`config.mk`:
```
export PLATFORM = asap7
export DESIGN_NAME = dac_multitone_mixer
export DESIGN_NICKNAME = d
export VERILOG_FILES = /design/src/rtl/dac_multitone_mixer.sv
export SDC_FILE = /design/constraint.sdc
export NUM_CORES = 1
export LEC_CHECK = 0
export BUFFER_PORTS_ARGS = -buffer_cell BUFx2_ASAP7_75t_R
export CAP_MARGIN = 20
export CORE_MARGIN = 2.5
export CORE_UTILIZATION = 30
export CORNER = TC
export CTS_CLUSTER_DIAMETER = 40
export CTS_CLUSTER_SIZE = 28
export DETAILED_ROUTE_END_ITERATION = 6
export GPL_TIMING_DRIVEN = 0
export HOLD_SLACK_MARGIN = 8.0
export SLEW_MARGIN = 5
export SYNTH_ARGS = -nofsm -noshare
export SYNTH_HDL_FRONTEND = slang
export SYNTH_SLANG_ARGS = --single-unit
```
`constraint.sdc`:
```
# times in ps, capacitances in fF
create_clock -name clk -period 1600 [get_ports clk]
set_clock_uncertainty 10 [all_clocks]
set_input_delay 160 -clock clk [delete_from_list [all_inputs] [get_ports clk]]
set_output_delay 160 -clock clk [all_outputs]
set_load 2 [all_outputs]
```
`src/rtl/dac_multitone_mixer.sv`:
```
// rtl/dac_multitone_mixer.sv - multitone NCO sum, saturate and offset-binary DAC drive
//
// Purpose: holds a shadow/active phase-increment bank for NUM_CH NCOs and
// mixes their signed samples into one saturated offset-binary DAC code.
// Ports:
//   clk, reset           sample clock, async active-high reset
//   cfg_wr/addr/wdata    shadow writes (addr < NUM_CH), commit (addr 15)
//   phi_inc_o            active increments, channel k at [k*PHASE_W +: PHASE_W]
//   smp_i, smp_valid_i   signed samples, channel k at [k*SAMPLE_W +: SAMPLE_W]
//   ch_en                per-channel enable into the sum
//   dac_o, dac_valid_o   offset-binary code and its update strobe
//   clip_o, clip_cnt_o   sticky clip flag and saturating clip count
//   clip_clr             clears clip_o and clip_cnt_o
module dac_multitone_mixer #(
  parameter int NUM_CH   = 4,
  parameter int SAMPLE_W = 14,
  parameter int PHASE_W  = 32,
  parameter int DAC_W    = 14
) (
  input  logic                         clk,
  input  logic                         reset,
  input  logic                         cfg_wr,
  input  logic [3:0]                   cfg_addr,
  input  logic [PHASE_W-1:0]           cfg_wdata,
  input  logic [NUM_CH-1:0]            ch_en,
  output logic [NUM_CH*PHASE_W-1:0]    phi_inc_o,
  input  logic [NUM_CH*SAMPLE_W-1:0]   smp_i,
  input  logic                         smp_valid_i,
  output logic [DAC_W-1:0]             dac_o,
  output logic                         dac_valid_o,
  output logic                         clip_o,
  input  logic                         clip_clr,
  output logic [15:0]                  clip_cnt_o
);

  // Sum width large enough that NUM_CH full-scale samples never overflow.
  localparam int SUM_W = SAMPLE_W + $clog2(NUM_CH) + 1;
  // Comparison width covering both the sum and the DAC range.
  localparam int EXT_W = (SUM_W > DAC_W) ? SUM_W : DAC_W;

  localparam logic signed [EXT_W-1:0] MAX_V =
    {{(EXT_W-DAC_W+1){1'b0}}, {(DAC_W-1){1'b1}}};
  localparam logic signed [EXT_W-1:0] MIN_V =
    {{(EXT_W-DAC_W+1){1'b1}}, {(DAC_W-1){1'b0}}};
  localparam logic [DAC_W-1:0] MIDSCALE = {1'b1, {(DAC_W-1){1'b0}}};

  // Increment bank
  logic [NUM_CH-1:0][PHASE_W-1:0] shadow_q;
  logic [NUM_CH-1:0][PHASE_W-1:0] active_q;

  always_ff @(posedge clk or posedge reset) begin
    if (reset) begin
      shadow_q <= '0;
      active_q <= '0;
    end else if (cfg_wr) begin
      if (cfg_addr == 4'hF) begin
        active_q <= shadow_q;
      end else begin
        for (int k = 0; k < NUM_CH; k++) begin
          if (cfg_addr == 4'(k)) shadow_q[k] <= cfg_wdata;
        end
      end
    end
  end

  assign phi_inc_o = active_q;

  // S1: masked sample capture
  logic [NUM_CH-1:0][SAMPLE_W-1:0] s1_smp_q;
  logic                            s1_vld_q;

  always_ff @(posedge clk or posedge reset) begin
    if (reset) begin
      s1_smp_q <= '0;
      s1_vld_q <= 1'b0;
    end else begin
      s1_vld_q <= smp_valid_i;
      if (smp_valid_i) begin
        for (int k = 0; k < NUM_CH; k++) begin
          s1_smp_q[k] <= ch_en[k] ? smp_i[k*SAMPLE_W +: SAMPLE_W] : '0;
        end
      end
    end
  end

  // S2: full-precision signed sum
  logic signed [SUM_W-1:0] sum_d;
  logic signed [SUM_W-1:0] sum_q;
  logic                    s2_vld_q;

  always_comb begin
    sum_d = '0;
    for (int k = 0; k < NUM_CH; k++) begin
      sum_d = sum_d + SUM_W'($signed(s1_smp_q[k]));
    end
  end

  always_ff @(posedge clk or posedge reset) begin
    if (reset) begin
      sum_q    <= '0;
      s2_vld_q <= 1'b0;
    end else begin
      s2_vld_q <= s1_vld_q;
      if (s1_vld_q) sum_q <= sum_d;
    end
  end

  // S3: saturate, convert to offset binary, count clips
  logic signed [EXT_W-1:0] sum_ext;
  logic                    over_hi;
  logic                    over_lo;
  logic                    clip_evt;
  logic [DAC_W-1:0]        sat_d;
  logic [DAC_W-1:0]        dac_d;
  logic [15:0]             clip_cnt_d;
  logic [DAC_W-1:0]        dac_q;
  logic                    dac_valid_q;
  logic                    clip_q;
  logic [15:0]             clip_cnt_q;

  always_comb begin
    sum_ext  = EXT_W'(sum_q);
    over_hi  = sum_ext > MAX_V;
    over_lo  = sum_ext < MIN_V;
    clip_evt = s2_vld_q && (over_hi || over_lo);
    if (over_hi)      sat_d = {1'b0, {(DAC_W-1){1'b1}}};
    else if (over_lo) sat_d = {1'b1, {(DAC_W-1){1'b0}}};
    else              sat_d = sum_ext[DAC_W-1:0];
    // Flipping the sign bit maps two's complement onto offset binary.
    dac_d = {~sat_d[DAC_W-1], sat_d[DAC_W-2:0]};
    // A clip coinciding with a clear restarts the count at one.
    if (clip_clr)                  clip_cnt_d = 16'd1;
    else if (clip_cnt_q == 16'hFFFF) clip_cnt_d = clip_cnt_q;
    else                           clip_cnt_d = clip_cnt_q + 16'd1;
  end

  always_ff @(posedge clk or posedge reset) begin
    if (reset) begin
      dac_q       <= MIDSCALE;
      dac_valid_q <= 1'b0;
      clip_q      <= 1'b0;
      clip_cnt_q  <= '0;
    end else begin
      dac_valid_q <= s2_vld_q;
      if (s2_vld_q) dac_q <= dac_d;
      if (clip_evt) begin
        clip_q     <= 1'b1;
        clip_cnt_q <= clip_cnt_d;
      end else if (clip_clr) begin
        clip_q     <= 1'b0;
        clip_cnt_q <= '0;
      end
    end
  end

  assign dac_o       = dac_q;
  assign dac_valid_o = dac_valid_q;
  assign clip_o      = clip_q;
  assign clip_cnt_o  = clip_cnt_q;

endmodule

```
==> metrics.cfg, run 1 <==
[logic_synthesis]
syn_avg_cell_area_um2=0.157
ys_seq_area_share_pct=56.4
synth_cell_types=37
yosys.area.top_type=DFFASRHQNx1
synth-seq-cells=362
synth.cell_area_um2=244
yosys-top-cells-area=DFFASRHQNx1, OA21x2, NAND2x1
syn_inst=1554
yosys_warnings=1
synth_top_area_share_pct=56.4

[place]
dp_hpwl_um=4910
dp_worst_setup_slack_ps=1080
portBuffers=259
gp_congestion=0.570

[layout]
fin_nets=2328
num-fill-cells=3822
syn2layout_area_growth_pct=20.9
final_util_pct=36.9
antenna_cells=0
drive_above_1_share_pct=32.5
layout_common_cells=DFFASRHQNx1, TIEHIx1, BUFx2

[sta]
fin_crit_ps=526
post-route-period-util_pct=32.9
fin_ws_ps=1074
max_slew_margin_pct=52.9
fmaxAchievable_ghz=1.90
rsz0062_at_grt=false
finalSetupTns_ps=0
hold_viol=0
slew_violations=0
setup_viol=0
tightest_slew_ps=151
fin_hold_ws_ps=52.4

[setup_path]
startpoint_type=flip-flop
worstSetupPathType=flip-flop to flip-flop
crit_fanout=3
reg2reg_slack_ps=1074
rr_startpoint=s1_smp_q[1]
cp.required_ps=1661
cpPeakStageDelay_ps=81
worst_ep_arrival_time_ps=587
crit_family=adder cells
slowest_stage=FAx1
end_kind=flip-flop
reg2reg_to=sum_ext[11]
cpMostUsedCell=FAx1
cp_num_buf_inv=2
ff2ff_path_depth=12
path_cells=INVx1, FAx1, FAx1, NAND2x1, FAx1, INVx1, MAJx2, AO21x1, AOI221x1, AO221x1, XOR2x2, OA21x2

[power_and_ir_drop]
power.density_mw_per_mm2=2610
p_leak_nw=191
p_clk_share_pct=20.1
p_seq_share_pct=45.9
combPwrFrac_pct=34.0
switchingPower_mw=0.251
p_int_mw=0.518
switching_share_pct=32.7
ir_worst_vdd_v=0.000909

[detailed_routing]
vias_per_cell=6.62
drc_errors=0
vias=16300
routed_wl_um=6260
routedWlPerCell_um=2.54
drtIter0Drc=288
detail-route-antenna-nets=0
dr.pass1.iters=4

[floorplan]
fp.dieH_um=33.5
ios=261
die-area_mm2=0.00112
initial_utilization_pct=30.5
die_width_um=33.5
rows=104
core_um2=798

[clock_tree]
clk_path_buf_depth=3
cts-root-buf=BUFx8
post-cts-setup-buffers=0
clk_latency_ps=93
cts_tree=built
cts_made_buffers=16
hold_buffers=0
htreeDepth=1
post_cts_resized=0
cts.clk_slew.worst_paths_ps=22
cts_sinks=362

[worst_hold_path]
min_path_cells=1
hold_path_startpoint=sum_ext[3]
worstHoldEndpoint=sum_ext[3]
worstHoldPathType=flip-flop to flip-flop

[grt]
grt_max_degree=50
grt_pass1_vias=15000
grt-ovfl-total=0
grtUsageTotal_pct=6.58
grt_pass1_wl_um=9310

[run_status]
status=finished clean

[run]
max_cap_violations=0

## Yosys cell counts
| library cell | instances |
|---|---|
| BUFx3 | 1 |
| OR2x2 | 9 |
| OA22x2 | 1 |
| INVx1 | 260 |
| AND2x2 | 16 |
| OAI21x1 | 11 |
| AND5x1 | 1 |
| OA211x2 | 3 |
| OAI22x1 | 2 |
| AND2x4 | 2 |
| OA21x2 | 276 |
| XNOR2x2 | 13 |
| AO32x1 | 1 |
| AO22x1 | 65 |
| XNOR2x1 | 1 |
| XOR2x2 | 16 |
| NOR2x2 | 1 |
| NOR2x1 | 10 |
| OA222x2 | 1 |
| DFFASRHQNx1 | 362 |
| AND3x1 | 11 |
| OR3x2 | 1 |
| OR5x1 | 4 |
| AO221x1 | 3 |
| AOI21x1 | 6 |
| NAND2x1 | 298 |
| OR3x1 | 20 |
| AOI211x1 | 1 |
| AND4x1 | 5 |
| TIEHIx1 | 1 |
| BUFx2 | 79 |
| AO21x1 | 23 |
| AOI221x1 | 2 |
| FAx1 | 27 |
| MAJx2 | 8 |
| OR4x1 | 12 |
| BUFx6f | 1 |
## power by group through the flow
stage               registers [mW]  logic, mW  clock network, mW
floorplan                    0.360      0.194                  0
global route                 0.356      0.279              0.165
finish                       0.353      0.262              0.155
CTS                          0.353      0.266              0.158
detailed placement           0.360      0.265                  0
global placement             0.366      0.260                  0
## metrics by stage
| step | std cells | cell area (um2) | total power, mW |
|---|---|---|---|
| floorplan | 1915 | 259 | 0.554 |
| global placement | 2435 | 286 | 0.627 |
| detailed placement | 2443 | 289 | 0.625 |
| CTS | 2461 | 294 | 0.777 |
| global route | 2461 | 294 | 0.800 |
| finish | 2461 | 294 | 0.769 |
## final cells by class
class | count | area (um2) | share of cell area [%]
Timing Repair Buffer | 267 | 22.1 | 7.53
Tie cell | 362 | 15.8 | 5.38
Sequential cell | 362 | 137 | 46.6
Tap cell | 261 | 7.61 | 2.59
Clock buffer | 18 | 5.19 | 1.76
Buffer | 81 | 5.99 | 2.04
Multi-Input combinational cell | 850 | 88.9 | 30.2
Inverter | 260 | 11.4 | 3.88
## worst reg2reg max path, stage by stage, from the launching register on
cell and delay [ps]:
DFFASRHQNx1 57, INVx1 22, FAx1 66, FAx1 82, NAND2x1 40, FAx1 31, INVx1 19, MAJx2 25
AO21x1 24, AOI221x1 21, AO221x1 48, XOR2x2 40, OA21x2 21
## cell families (layout without fill, tap and decap cells)
| family | count (synthesis) | in the layout | synth area share [%] |
|---|---|---|---|
| xor+xnor | 30 | 30 | 1.98 |
| fa+ha+maj | 35 | 35 | 2.69 |
| buf+inv | 341 | 626 | 7.13 |
| simple gates | 390 | 390 | 14.2 |
| other cells | 1 | 362 | 0.0180 |
| flops | 362 | 362 | 56.4 |
| compound gates | 395 | 395 | 17.6 |
## registers in the layout, indices dropped and copies added, names as in the netlist
register,cells
phi_inc_o,128
shadow_q,128
s1_smp_q,56
clip_cnt_o,16
sum_ext,16
dac_o,14
clip_o,1
dac_valid_o,1
s1_vld_q,1
s2_vld_q,1
## routing by layer
| layer | wire (um) | up-vias | GRT usage (%) |
|---|---|---|---|
| M7 | 0 | - | 0 |
| M6 | 0 | 0 | 0 |
| M5 | 317 | 0 | 1.95 |
| M4 | 771 | 194 | 2.90 |
| M3 | 2810 | 956 | 12.4 |
| M2 | 2360 | 9387 | 15.1 |
| M1 | - | 5763 | - |
## worst max path at each step
stage	startpoint	endpoint	slack, ps	cells after the start
finish	s1_smp_q[1]	sum_ext[11]	1074	12
global route	s1_smp_q[1]	sum_ext[11]	1052	12
CTS	s1_smp_q[1]	sum_ext[11]	1076	12
detailed placement	s1_smp_q[1]	sum_ext[11]	1080	12
global placement	reset	dac_o[13]	-354	2
floorplan	reset	dac_o[13]	58	1
Note: power is estimated with default switching activity, not from simulation.
==> run 2, diff against run 1 <==
Settings changed: ABC_AREA from default to 1.
Clock period 1600 ps to 530 ps, I/O delays scaled along.
==> metrics.cfg, run 2 <==
[run_status]
status=finished clean

[power_and_ir_drop]
power.density_mw_per_mm2=7620  ; +190%
ir_worst_vdd_v=0.00289  ; +220%
power_mw=2.36  ; +210%
p_leak_nw=196  ; +3.0%

[clock_tree]
htreeDepth=1  ; unchanged
clk_path_buf_depth=3  ; unchanged
cts_tree=built
cts-root-buf=BUFx8
cts_sinks=362  ; unchanged
cts_made_buffers=16  ; unchanged
cts.clk_slew.worst_paths_ps=22  ; about the same
clk_latency_ps=92  ; about the same

[setup_path]
rr_startpoint=s1_smp_q[1]
crit_start=s1_smp_q[1]
reg2reg_to=sum_ext[11]
startpoint_type=flip-flop
worst_ep_arrival_time_ps=562  ; -26 ps
crit_fanout=3  ; unchanged
cp.required_ps=591  ; -1070 ps
end_kind=flip-flop
reg2reg_slack_ps=30  ; -1045 ps
ff2ff_path_depth=15  ; +3
worstSetupPathType=flip-flop to flip-flop
endpoint=sum_ext[11]

[logic_synthesis]
ys_async_sr_fraction_pct=100  ; unchanged
yosys.area.top_type=DFFASRHQNx1
synthFlopType=DFFASRHQNx1
ys_seq_area_share_pct=57.0  ; +0.61 points
syn_inst=1552  ; -0.13%
synth-seq-cells=362  ; unchanged
netlist_top_cells_count=DFFASRHQNx1, INVx1, NOR2x1
synth_top_area_share_pct=57.0  ; +0.61 points
synth.most_common_cell=DFFASRHQNx1
yosys_warnings=1  ; unchanged
synth.cell_area_um2=241  ; -1.1%
synth_cell_types=30  ; -19%
syn_avg_cell_area_um2=0.155  ; -0.95%
yosys-top-cells-area=DFFASRHQNx1, NOR2x1, AO21x1

[floorplan]
ios=261  ; unchanged
rows=104  ; unchanged
die-area_mm2=0.00111  ; -0.92%
fp.dieH_um=33.3  ; -0.46%
initial_utilization_pct=30.3  ; -0.21 points
core_um2=795  ; -0.38%
die_width_um=33.3  ; -0.46%

[detailed_routing]
vias_per_cell=6.35  ; -4.2%
routed_wl_um=6230  ; -0.50%
drtIter0Drc=324  ; +13%
detail-route-antenna-nets=0  ; unchanged
dr.pass1.iters=4  ; unchanged
drc_errors=0  ; unchanged
vias=17300  ; +6.2%
routedWlPerCell_um=2.28  ; -10%

[sta]
fin_ws_ps=29.6  ; -1045 ps
fmaxAchievable_ghz=2.00  ; +5.1%
hold_viol=0  ; unchanged
setup_viol=0  ; unchanged
slew_violations=0  ; unchanged
tightest_slew_ps=222  ; +71.4 ps
rsz0062_at_grt=false
fin_crit_ps=500  ; -25.5 ps
post-route-period-util_pct=94.4  ; +62 points
max_slew_margin_pct=30.6  ; -22 points

[layout]
final_util_pct=39.0  ; +2.1 points
layout_common_cells=BUFx2, DFFASRHQNx1, TIEHIx1
final_common_cell=BUFx2
fin_nets=2596  ; +12%
antenna_cells=0  ; unchanged
drive_above_1_share_pct=33.5  ; +1.1 points
syn2layout_area_growth_pct=28.7

[run]
max_cap_violations=0  ; unchanged

[place]
gp_congestion=0.548  ; -3.8%
dp_hpwl_um=4670  ; -4.9%
portBuffers=260  ; +0.39%
dp_worst_setup_slack_ps=7.24  ; -1073 ps

[worst_hold_path]
worstHoldPathType=input pin to flip-flop

[grt]
grt_pass1_wl_um=9290  ; -0.14%
grt_pass1_vias=15800  ; +5.3%
grt-ovfl-total=0  ; unchanged
grtUsageTotal_pct=6.58  ; about the same
grt_max_degree=105  ; +110%

-- run 2: cell count changes in the layout (fill, tap and decap cells not counted), sizes merged, moves of 7 or more --
cell | before | now
INV | 260 | 276
OA21 | 276 | 136
OR3 | 21 | 11
NOR2 | 11 | 170
MAJ | 8 | 1
AO21 | 23 | 160
OAI21 | 11 | 26
BUF | 366 | 629
OR4 | 12 | 0
XNOR2 | 14 | 4
NAND2 | 298 | 158
-- run 2: metrics by stage --
| stage | hold WS, ps | setup TNS (ps) | area, um2 | std cells |
|---|---|---|---|---|
| 6_report | 11.1 | 0 | 310 | 2729 |
| 5_1_grt | 8.08 | 0 | 310 | 2729 |
| 4_1_cts | 8.33 | 0 | 309 | 2715 |
| 3_5_place_dp | 49.7 | 0 | 285 | 2437 |
| 3_3_place_gp | 49.3 | -2765 | 283 | 2434 |
| 2_1_floorplan | 32.6 | 0 | 257 | 1913 |
-- run 2: worst min path at each step --
stage	start	end	slack (ps)	cells after the start
2_1_floorplan	smp_valid_i	s1_vld_q	33	0
3_3_place_gp	clip_cnt_o[2]	clip_cnt_o[2]	49	1
3_5_place_dp	clip_cnt_o[3]	clip_cnt_o[3]	50	1
4_1_cts	cfg_wdata[15]	shadow_q[111]	8	4
5_1_grt	cfg_wdata[0]	shadow_q[96]	8	4
6_report	cfg_wdata[0]	shadow_q[96]	11	4
-- run 2: area by class of cell --
class / instances / area [um2]
buffer: 75 / 5.54
clock buffer: 17 / 4.87
clock inverter: 1 / 0.379
fill: 3822 / 485
inverter: 276 / 12.3
multi-input combinational: 838 / 85.9
sequential: 362 / 137
tap: 261 / 7.61
tie: 362 / 15.8
timing repair buffer: 537 / 40.3
-- run 2: timing repair --
item | 4_1_cts | 5_1_grt
setup endpoints to repair | 0 | 3
hold buffers | 260 | 11
setup buffers | 0 | 3
resized for setup | 0 | 2
hold endpoints to repair | 274 | 16
-- run 2: kinds of logic (layout without fill, tap and decap cells) --
kind of cell,count (synthesis),count (layout),synth area share (%)
other cells,1,362,0.0182
compound gates,406,406,17.4
buf+inv,351,906,7.35
flops,362,362,57.0
xor+xnor,21,21,1.40
simple gates,383,383,14.5
fa+ha+maj,28,28,2.34
-- run 2: power by group --
| group | leakage, nW | switching, mW | internal [mW] |
|---|---|---|---|
| registers | 63.2 | 0.108 | 0.958 |
| logic | 125 | 0.425 | 0.411 |
| clock network | 7.89 | 0.262 | 0.198 |
-- run 2: worst max-delay path: stages, from the launching register on --
cell and delay (ps):
DFFASRHQNx1 58, INVx1 22, FAx1 73, FAx1 62, INVx1 22, NOR2x1 23
INVx2 16, FAx1 29, NAND2x1 26, NAND3x1 14, NAND2x1 19, INVx2 16
AO21x1 28, AO21x1 25, XNOR2x2 27, OAI21x1 12
-- run 2: routing by layer --
metal | wire length (um) | global-route usage (%)
M4 | 736 | 2.18
M5 | 237 | 1.55
M2 | 2180 | 14.5
M6 | 0 | 0
M3 | 3070 | 13.7
M7 | 0 | 0
==> run 3, diff against run 2 <==
Settings changed: CELL_PAD_IN_SITES_DETAIL_PLACEMENT from default to 1, CELL_PAD_IN_SITES_GLOBAL_PLACEMENT from default to 2, PLACE_DENSITY_LB_ADDON from default to 0.1.
==> metrics.cfg, run 3 (same netlist as run 2, synthesis figures left out) <==
[run_status]
status=finished clean

[power_and_ir_drop]
power_mw=2.37  ; +0.41%
p_int_mw=1.58  ; +0.68%
p_leak_nw=197  ; +0.37%
p_seq_share_pct=45.1  ; about the same
switching_share_pct=33.5  ; -0.18 points
combPwrFrac_pct=35.0  ; -0.4 points
switchingPower_mw=0.793  ; -0.13%
p_clk_share_pct=20.0  ; +0.5 points
power.density_mw_per_mm2=7650  ; +0.46%
ir_worst_vdd_v=0.00257  ; -11%

[clock_tree]
cts.clk_slew.worst_paths_ps=23  ; about the same
cts_sinks=362  ; unchanged
cts_made_buffers=16  ; unchanged
cts_tree=built
htreeDepth=1  ; unchanged
clk_path_buf_depth=3  ; unchanged
cts-root-buf=BUFx8
clk_latency_ps=89  ; -3 ps

[run]
max_cap_violations=0  ; unchanged

[sta]
tightest_slew_ps=245  ; +23.2 ps
fin_crit_ps=503  ; +2.52 ps
post-route-period-util_pct=94.9  ; +0.48 points
hold_viol=0  ; unchanged
max_slew_margin_pct=23.4  ; -7.2 points
fmaxAchievable_ghz=1.99  ; -0.50%
setup_viol=0  ; unchanged
rsz0062_at_grt=false
fin_ws_ps=27.1  ; -2.52 ps
finalSetupTns_ps=0  ; unchanged
slew_violations=0  ; unchanged

[grt]
grtUsageTotal_pct=7.15  ; +0.57 points
grt-ovfl-total=0  ; unchanged
grt_pass1_vias=16200  ; +2.6%
grt_pass1_wl_um=9980  ; +7.4%
grt_max_degree=102  ; -2.9%

[floorplan]
fp.dieH_um=33.3  ; unchanged
core_um2=795  ; unchanged
initial_utilization_pct=30.3  ; unchanged
die_width_um=33.3  ; unchanged
die-area_mm2=0.00111  ; unchanged
ios=261  ; unchanged
rows=104  ; unchanged

[worst_hold_path]
hold_path_startpoint=cfg_wdata[2]
min_path_cells=4  ; unchanged
worstHoldEndpoint=shadow_q[98]
worstHoldPathType=input pin to flip-flop

[setup_path]
crit_fanout=3  ; unchanged
rr_startpoint=s1_smp_q[1]
worstSetupPathType=flip-flop to flip-flop
end_kind=flip-flop
worst_ep_arrival_time_ps=564  ; +2 ps
cpPeakStageDelay_ps=69  ; -5 ps
ff2ff_path_depth=15  ; unchanged
cp.required_ps=591  ; about the same
reg2reg_slack_ps=27  ; -3 ps
reg2reg_to=sum_ext[11]
path_cells=INVx1, FAx1, FAx1, INVx1, NOR2x1, INVx2, FAx1, NAND2x1, NAND3x1, NAND2x1, INVx1, AO21x1, AO21x1, XNOR2x2, OAI21x1
slowest_stage=FAx1
startpoint_type=flip-flop
cp_num_buf_inv=4  ; unchanged
crit_family=adder cells

[layout]
drive_above_1_share_pct=33.2  ; -0.34 points
antenna_cells=0  ; unchanged
fin_nets=2585  ; -0.42%
final_util_pct=39.0  ; about the same
layout_common_cells=BUFx2, DFFASRHQNx1, TIEHIx1
syn2layout_area_growth_pct=28.6  ; about the same
final_common_cell=BUFx2

[detailed_routing]
routed_wl_um=6710  ; +7.7%
dr.pass1.iters=4  ; unchanged
drc_errors=0  ; unchanged
detail-route-antenna-nets=0  ; unchanged
drtIter0Drc=284  ; -12%
routedWlPerCell_um=2.47  ; +8.2%
vias_per_cell=6.24  ; -1.7%
vias=17000  ; -2.1%

[place]
portBuffers=260  ; unchanged
dp_hpwl_um=4930  ; +5.8%
gp_congestion=0.535  ; -2.4%
dp_worst_setup_slack_ps=-3.80  ; -11.0 ps

==> run 3: changes by cell type in the layout (fill, tap and decap cells not counted), sizes merged <==
cell     previous run  this run
BUF               629       619
CKINVDC             1         0
==> run 3: layer usage <==
metal  GRT usage [%]  vias to the layer above  routed length [um]
M7                 0                        -                   0
M4              2.21                      173                 526
M3              14.0                      673                3100
M2              17.1                     9899                2830
M6                 0                        0                   0
M1                 -                     6208                   -
M5              1.66                        2                 260
==> run 3: worst max path at each step <==
stage,startpoint,end,slack (ps),cells past startpoint
3_3_place_gp,reset,dac_o[13],-238,2
2_1_floorplan,reset,dac_o[13],6,1
5_1_grt,s1_smp_q[15],sum_ext[11],1,15
3_5_place_dp,s1_smp_q[16],sum_ext[11],-4,13
6_report,s1_smp_q[1],sum_ext[11],27,15
4_1_cts,s1_smp_q[15],sum_ext[11],16,15
==> run 3: area by class of cell <==
cell class	instances	area, um2
buffer	75	5.54
sequential	362	137
tap	261	7.61
tie	362	15.8
fill	4851	485
timing repair buffer	526	40.2
inverter	276	12.3
multi-input combinational	838	85.9
clock buffer	18	5.19
==> run 3: repair_timing <==
item,CTS,global route
gates resized for setup,0,1
setup endpoints to repair,1,1
setup buffers,1,2
pin swaps,1,4
hold buffers,257,1
endpoints found under the hold margin,290,3
==> run 3: metrics by stage <==
| step | cell area, um2 | instances | hold WS [ps] |
|---|---|---|---|
| after floorplan | 257 | 1913 | 32.6 |
| after global placement | 283 | 2434 | 49.0 |
| after detailed placement | 285 | 2438 | 49.8 |
| after CTS | 309 | 2714 | 8.09 |
| after global routing | 310 | 2718 | 8.17 |
| final | 310 | 2718 | 12.0 |
==> run 3: power groups by stage <==
| stage | combinational (mW) | clock, mW | sequential, mW |
|---|---|---|---|
| floorplan | 0.582 | 0 | 1.08 |
| global placement | 0.793 | 0 | 1.09 |
| detailed placement | 0.801 | 0 | 1.09 |
| CTS | 0.844 | 0.486 | 1.07 |
| global route | 0.887 | 0.506 | 1.08 |
| finish | 0.829 | 0.474 | 1.07 |
==> run 3: tightest hold or removal path: cells and delay by family <==
family          cells  cell delay [ps]
buf+inv             3               54
compound gates      1               22
